===== config.mk =====
export PLATFORM = asap7
export DESIGN_NAME = jtsbaskt_gfx_slots
export DESIGN_NICKNAME = d
export VERILOG_FILES = /design/src/rtl/jtsbaskt_gfx_slots.sv
export SDC_FILE = /design/constraint.sdc
export NUM_CORES = 1
export LEC_CHECK = 0
export BUFFER_PORTS_ARGS = -buffer_cell BUFx2_ASAP7_75t_R
export CORE_MARGIN = 1
export CORE_UTILIZATION = 33
export CORNER = TC
export DETAILED_ROUTE_END_ITERATION = 8
export GPL_TIMING_DRIVEN = 0
export HOLD_SLACK_MARGIN = 5.0
export SETUP_SLACK_MARGIN = 50.0
export SYNTH_ARGS = -nofsm -noshare
export SYNTH_HDL_FRONTEND = slang
export SYNTH_SLANG_ARGS = --single-unit

===== constraint.sdc =====
# times in ps, capacitances in fF
create_clock -name clk -period 780 [get_ports clk]
set_input_delay 195 -clock clk [delete_from_list [all_inputs] [get_ports clk]]
set_output_delay 195 -clock clk [all_outputs]
set_load 2 [all_outputs]

===== src/rtl/jtsbaskt_gfx_slots.sv =====
`default_nettype none
// ============================================================================
// Module   : jtsbaskt_gfx_slots
// Purpose  : Two-slot SDRAM read cache for the graphics ROMs. The scroll
//            slot is always enabled; the object slot is gated by obj_cs.
//            Each slot holds one 32-bit word, its address and a valid flag.
//            A single SDRAM read is outstanding at most, and scroll has
//            priority over object when both miss.
// Ports    : clk, rst            - system clock, async active-high reset
//            scr_addr/data/ok    - scroll slot request, word, hit flag
//            obj_cs/addr/data/ok - object slot enable, request, word, hit
//            sdram_addr/rd       - outgoing read address and request
//            sdram_ack/rdy/din   - controller accept, data strobe, data
// Revision : 1.0 - initial release
// ============================================================================
module jtsbaskt_gfx_slots #(
    parameter logic [21:0] SCR_OFFSET = 22'h00_8000,
    parameter logic [21:0] OBJ_OFFSET = 22'h01_0000
) (
    input  logic        clk,
    input  logic        rst,
    input  logic [12:0] scr_addr,
    output logic [31:0] scr_data,
    output logic        scr_ok,
    input  logic        obj_cs,
    input  logic [13:0] obj_addr,
    output logic [31:0] obj_data,
    output logic        obj_ok,
    output logic [21:0] sdram_addr,
    output logic        sdram_rd,
    input  logic        sdram_ack,
    input  logic        sdram_rdy,
    input  logic [31:0] sdram_din
);

    typedef enum logic [1:0] {
        ST_IDLE      = 2'd0,
        ST_WAIT_ACK  = 2'd1,
        ST_WAIT_DATA = 2'd2
    } state_t;

    state_t      r_state;
    state_t      w_state_next;

    logic [12:0] r_scr_addr;
    logic [31:0] r_scr_data;
    logic        r_scr_valid;
    logic [13:0] r_obj_addr;
    logic [31:0] r_obj_data;
    logic        r_obj_valid;

    // Request register: which slot the outstanding read belongs to and the
    // slot address it was issued for. The slot is written from here, not from
    // the live input, so an address change mid-read cannot corrupt the tag.
    logic        r_req_obj;
    logic [13:0] r_req_addr;
    logic [21:0] r_sdram_addr;
    logic        r_sdram_rd;

    logic        w_scr_miss;
    logic        w_obj_miss;
    logic        w_pick_obj;
    logic        w_launch;
    logic        w_accept;
    logic        w_store;
    logic [21:0] w_scr_req;
    logic [21:0] w_obj_req;

    assign scr_ok     = r_scr_valid && (scr_addr == r_scr_addr);
    assign obj_ok     = obj_cs && r_obj_valid && (obj_addr == r_obj_addr);
    assign scr_data   = r_scr_data;
    assign obj_data   = r_obj_data;
    assign sdram_addr = r_sdram_addr;
    assign sdram_rd   = r_sdram_rd;

    assign w_scr_miss = !scr_ok;
    assign w_obj_miss = obj_cs && !obj_ok;
    // Scroll has fixed priority; object is only picked when scroll hits.
    assign w_pick_obj = !w_scr_miss;

    // 22-bit sums wrap naturally modulo 2^22.
    assign w_scr_req  = SCR_OFFSET + {9'd0, scr_addr};
    assign w_obj_req  = OBJ_OFFSET + {8'd0, obj_addr};

    always_ff @(posedge clk or posedge rst) begin
        if (rst) begin
            r_state <= ST_IDLE;
        end else begin
            r_state <= w_state_next;
        end
    end

    always_comb begin
        w_state_next = r_state;
        w_launch     = 1'b0;
        w_accept     = 1'b0;
        w_store      = 1'b0;
        case (r_state)
            ST_IDLE: begin
                if (w_scr_miss || w_obj_miss) begin
                    w_launch     = 1'b1;
                    w_state_next = ST_WAIT_ACK;
                end
            end
            ST_WAIT_ACK: begin
                if (sdram_ack) begin
                    w_accept     = 1'b1;
                    w_state_next = ST_WAIT_DATA;
                end
            end
            ST_WAIT_DATA: begin
                if (sdram_rdy) begin
                    w_store      = 1'b1;
                    w_state_next = ST_IDLE;
                end
            end
            default: w_state_next = ST_IDLE;
        endcase
    end

    always_ff @(posedge clk or posedge rst) begin
        if (rst) begin
            r_scr_addr   <= '0;
            r_scr_data   <= '0;
            r_scr_valid  <= 1'b0;
            r_obj_addr   <= '0;
            r_obj_data   <= '0;
            r_obj_valid  <= 1'b0;
            r_req_obj    <= 1'b0;
            r_req_addr   <= '0;
            r_sdram_addr <= '0;
            r_sdram_rd   <= 1'b0;
        end else begin
            if (w_launch) begin
                r_req_obj    <= w_pick_obj;
                r_req_addr   <= w_pick_obj ? obj_addr : {1'b0, scr_addr};
                r_sdram_addr <= w_pick_obj ? w_obj_req : w_scr_req;
                r_sdram_rd   <= 1'b1;
            end
            if (w_accept) begin
                r_sdram_rd <= 1'b0;
            end
            if (w_store) begin
                if (r_req_obj) begin
                    r_obj_addr  <= r_req_addr;
                    r_obj_data  <= sdram_din;
                    r_obj_valid <= 1'b1;
                end else begin
                    r_scr_addr  <= r_req_addr[12:0];
                    r_scr_data  <= sdram_din;
                    r_scr_valid <= 1'b1;
                end
            end
        end
    end

endmodule
`default_nettype wire

Word level (Yosys, flattened, before mapping)

Cells that the tools add are included.

Flip-flop bits (word level): 133
Bits in latches: 0
Bits in writable memories: 0
ROM bits: 0
Input port bits: 64
Output and inout port bits: 89
Word-level logic and storage cells: 47
Memories: 0

$add $sub $neg: 2
$mul: 0
Div/mod/pow operators: 0
Magnitude comparators: 0
Eq/ne operators: 7
Shifts and indexed selects: 0
Multiplexer cells: 14
Bitwise gates (word level): 1
Reductions and logical operators: 12

Operators by type and width:

| kind                   | count |
|---|---|
| $add 17x14->18 const A | 1 |
| $mux 18                | 1 |
| $add 16x13->17 const A | 1 |
| $eq 14x14->1           | 1 |
| $mux 14                | 1 |
| $eq 13x13->1           | 1 |
| $mux 1                 | 8 |
| $mux 2                 | 3 |
| $ne 2x2->1 const B     | 3 |
| $pmux 2 s3             | 1 |
| $logic_and 1x1->1      | 4 |
| $reduce_and 2->1       | 2 |
| $reduce_and 3->1       | 1 |
| $eq 2x1->1 const B     | 1 |
| $eq 2x2->1 const B     | 1 |
| $logic_not 1->1        | 2 |
| $logic_not 2->1        | 1 |
| $reduce_bool 2->1      | 1 |
| $logic_or 1x1->1       | 1 |
| $not 1->1              | 1 |

Longest topological paths before layout

Depth after elaboration: 9
Depth in mapped cells: 8
Depth with buffers taken out: 6

Least setup slack after synthesis

No wires, ideal clock.

Kind: input port to output port
From: input scr_addr[2]
To: output scr_ok
Arrival time: 319.2 ps
Data required time: 585.0 ps
Setup slack: 265.8 ps
Stages on the path: 4
Cells stage by stage: XNOR2x2 > OR4x1 > NOR2x1 > AND4x1

Cells in the longest elaborated chain, start to end: 2

RTL lines:

| item              | line | RTL |
|---|---|---|
| start, declared   | 22   | `input logic [12:0] scr_addr,` |
| $eq 13x13->1      | 69   | `assign scr_ok = r_scr_valid && (scr_addr == r_scr_addr);` |
| $logic_and 1x1->1 | 69   |  |
| end, declared     | 24   | `output logic scr_ok,` |

No other way between the ends.

Worst setup path after layout

From: input scr_addr[12]
To: output scr_ok

The elaborated chain is that of the path after synthesis.

==> flow_summary.yaml <==
route:
  wire_per_inst_um: 2.07
  vias: 5876
  post-route-drc-count: 0
  m4_length_um: 188
  dr.pass1.iters: 4
  routed-wl-m3_um: 866
  m2_length_um: 822
  vias_per_cell: 6.26
  detail-route-antenna-nets: 0
  wl_mm: 1.94
  drt-initial-drc-count: 101
timing:
  rsz0062_at_grt: "no"
  tightest_slew_ps: 113
  period_share_pct: 72.7
  slew_headroom_pct: 64.7
  post-route-min-period_ps: 567
  setup_viol: 0
  timing.fmax_mhz: 1760
  finalHoldViolCount: 0
  finClkSkew_ps: 6.28
  finalMaxSlewViolations: 0
  fin_setup_tns_ps: 0
setup_path:
  reg2reg_depth: 7
  cp_max_fo: 2
  crit_path_end_kind: "output port"
  cp_slowest_cell: "OR4x1"
  cp.required_ps: 585
  cpMostUsedCell: "BUFx2"
  startpoint: "scr_addr[12]"
  r2r-end: "r_req_addr[2]$_DFFE_PP0P_"
  crit_arrival_ps: 372
  r2r-start: "r_obj_addr[3]$_DFFE_PP0P_"
  crit_family: "simple AND/OR/NAND/NOR gates"
  criticalPathCategory: "input pin to output port"
  worstPathCellList: "BUFx2 -> XNOR2x2 -> OR4x1 -> NOR2x1 -> AND4x1 -> BUFx2"
  worst-path-buf-inv: 2
  cpPeakStageDelay_ps: 43
  reg2reg_slack_ps: 421
  cp-start-kind: "input pin"
power_and_ir_drop:
  irDropWorstVdd_uv: 2200
  power_density_mw_per_mm2: 8250
  p_leak_nw: 69.1
synth:
  syn_area_um2: 81.2
  ys_types: 32
  synth-seq-cells: 112
  yosys_warnings: 1
  ys_seq_area_share_pct: 52.3
  synthTopCellsByArea: "DFFASRHQNx1 (52%), OA21x2 (12%), OR3x1 (8.6%)"
  netlist_instances: 544
  synth_top_area_share_pct: 52.3
  yosysTopAreaCell: "DFFASRHQNx1"
  synth.avg_cell_area_um2: 0.149
min_path:
  hp-class: "flop to flop"
  whs_path_depth: 1
  min_from: "sdram_rd$_DFFE_PP0P_"
  min_to: "sdram_rd$_DFFE_PP0P_"
cells_and_area:
  n_antenna_cell: 0
  layout.nets: 883
  fillers: 1275
  utilization_pct: 43.2
  final_cell_mix: "BUFx2 (182), DFFASRHQNx1 (112), TIEHIx1 (112), INVx1 (93), OA21x2 (92)"
  seq_area_um2: 42.5
  drive_gt1_share_pct: 43.6
  syn2layout_area_growth_pct: 27.9
  multi_input_area_um2: 31.4
  final_common_cell: "BUFx2"
clock_network:
  cts_sinks: 112
  path_clk_slew_ps: 35
  clk_path_buf_depth: 2
  ctsResizeCount: 0
  cts_made_buffers: 9
  root_buffer: "BUFx4"
  htree_levels: 3
  cts_tree: "built"
  clock_latency_ps: 71
  postCtsHoldBufs: 0
  postCtsSetupBuffers: 0
floorplanning:
  core_um2: 240
  die_height_um: 17.7
  die_w_um: 17.7
  io_pins: 153
  dieArea_um2: 313
  row_count: 57
  initial_core_util_pct: 33.8
global_routing:
  grt_pass1_wl_mm: 2.95
  grt_pass1_vias: 5277
  grt_max_degree: 47
  grtUsageTotal_pct: 7.48
  grt_overflow: 0
job:
  maxCapViolCount: 0
placement:
  dp_hpwl_mm: 1.48
  gp_congestion: 0.535
  numPortBuffers: 146
run_status:
  status: "completed"
-- power breakdown --
part           leakage, nW  switching, mW  internal (mW)
clock                 2.44         0.0672         0.0332
combinational         46.1          0.204          0.215
sequential            20.6         0.0391          0.297
-- metrics by stage --
step                      worst slack [ps]  total power [mW]  hold WS (ps)  area, µm²  instances
after CTS                              212             0.864          55.5        104        938
after global routing                   205             0.889          56.5        104        938
after detailed placement               213             0.766          56.0        101        922
after global placement                 174             0.765          56.4        100        920
final                                  213             0.856          54.7        104        938
after floorplan                        266             0.649          53.9       86.3        660
-- final cells by class --
cell class | count | area share (%)
Tap cell | 114 | 3.20
Clock inverter | 6 | 1.49
Tie cell | 118 | 4.97
Inverter | 94 | 3.99
Clock buffer | 10 | 1.08
Multi-Input combinational cell | 297 | 30.3
Buffer | 39 | 3.01
Timing Repair Buffer | 148 | 11.1
Sequential cell | 112 | 40.9
-- worst reg2reg max path, delay by kind of cell, from the launching register on --
family | cells | stage delay [ps]
simple gates | 3 | 118
xor+xnor | 1 | 29
flops | 1 | 74
compound gates | 2 | 91
buf+inv | 1 | 32
-- routing by layer --
metal / GRT usage [%] / part of all wire (%) / up-vias
M7: 0 / 0 / -
M3: 13.4 / 45 / 335
M1: - / - / 2157
M2: 18.8 / 42 / 3313
M4: 2.49 / 9.7 / 71
M5: 2.28 / 3.4 / 0
M6: 0 / 0 / 0
-- state kept, by name (all words and copies together), names as in the netlist --
signal       flops
r_obj_valid      1
r_scr_addr      13
r_state          2
scr_data        32
r_req_addr      13
obj_data        32
r_scr_valid      1
sdram_rd         1
r_obj_addr      14
sdram_addr       3
-- cell families after synthesis --
logic type	count (synthesis)	share of synthesized area, %
buffers and inverters	133	8.91
flip-flops	112	52.3
XOR/XNOR	21	4.29
other	2	0.108
AND/OR/NAND/NOR	159	17.5
AO/OA/AOI/OAI	117	17.0
-- cells in the mapped netlist --
cell	number
TIEHIx1	1
OR2x2	5
NAND3x1	1
AND3x1	2
BUFx3	1
INVx1	94
BUFx2	36
NOR2x2	1
BUFx12f	1
OA21x2	92
BUFx6f	1
OA221x2	1
OA222x2	2
XOR2x2	4
XNOR2x2	9
AOI21x1	2
AO21x1	3
TIELOx1	1
AOI22x1	1
OA31x2	12
XOR2x1	8
AOI211x1	1
NOR2x1	5
OR3x1	80
OA211x2	1
DFFASRHQNx1	112
OR4x1	2
AND4x2	1
AND2x2	27
NAND2x1	30
AND4x1	5
OAI21x1	2
-- how the worst max path moves through the flow --
| stage | cells past startpoint | slack, ps | to |
|---|---|---|---|
| after detailed placement | 6 | 213 | scr_ok |
| after global placement | 2 | 174 | obj_data[1]$_DFFE_PP0P_ |
| after floorplan | 4 | 266 | scr_ok |
| final | 6 | 213 | scr_ok |
| after global routing | 6 | 205 | scr_ok |
| after CTS | 6 | 212 | scr_ok |
No activity file was read; power rests on OpenSTA's default activity.
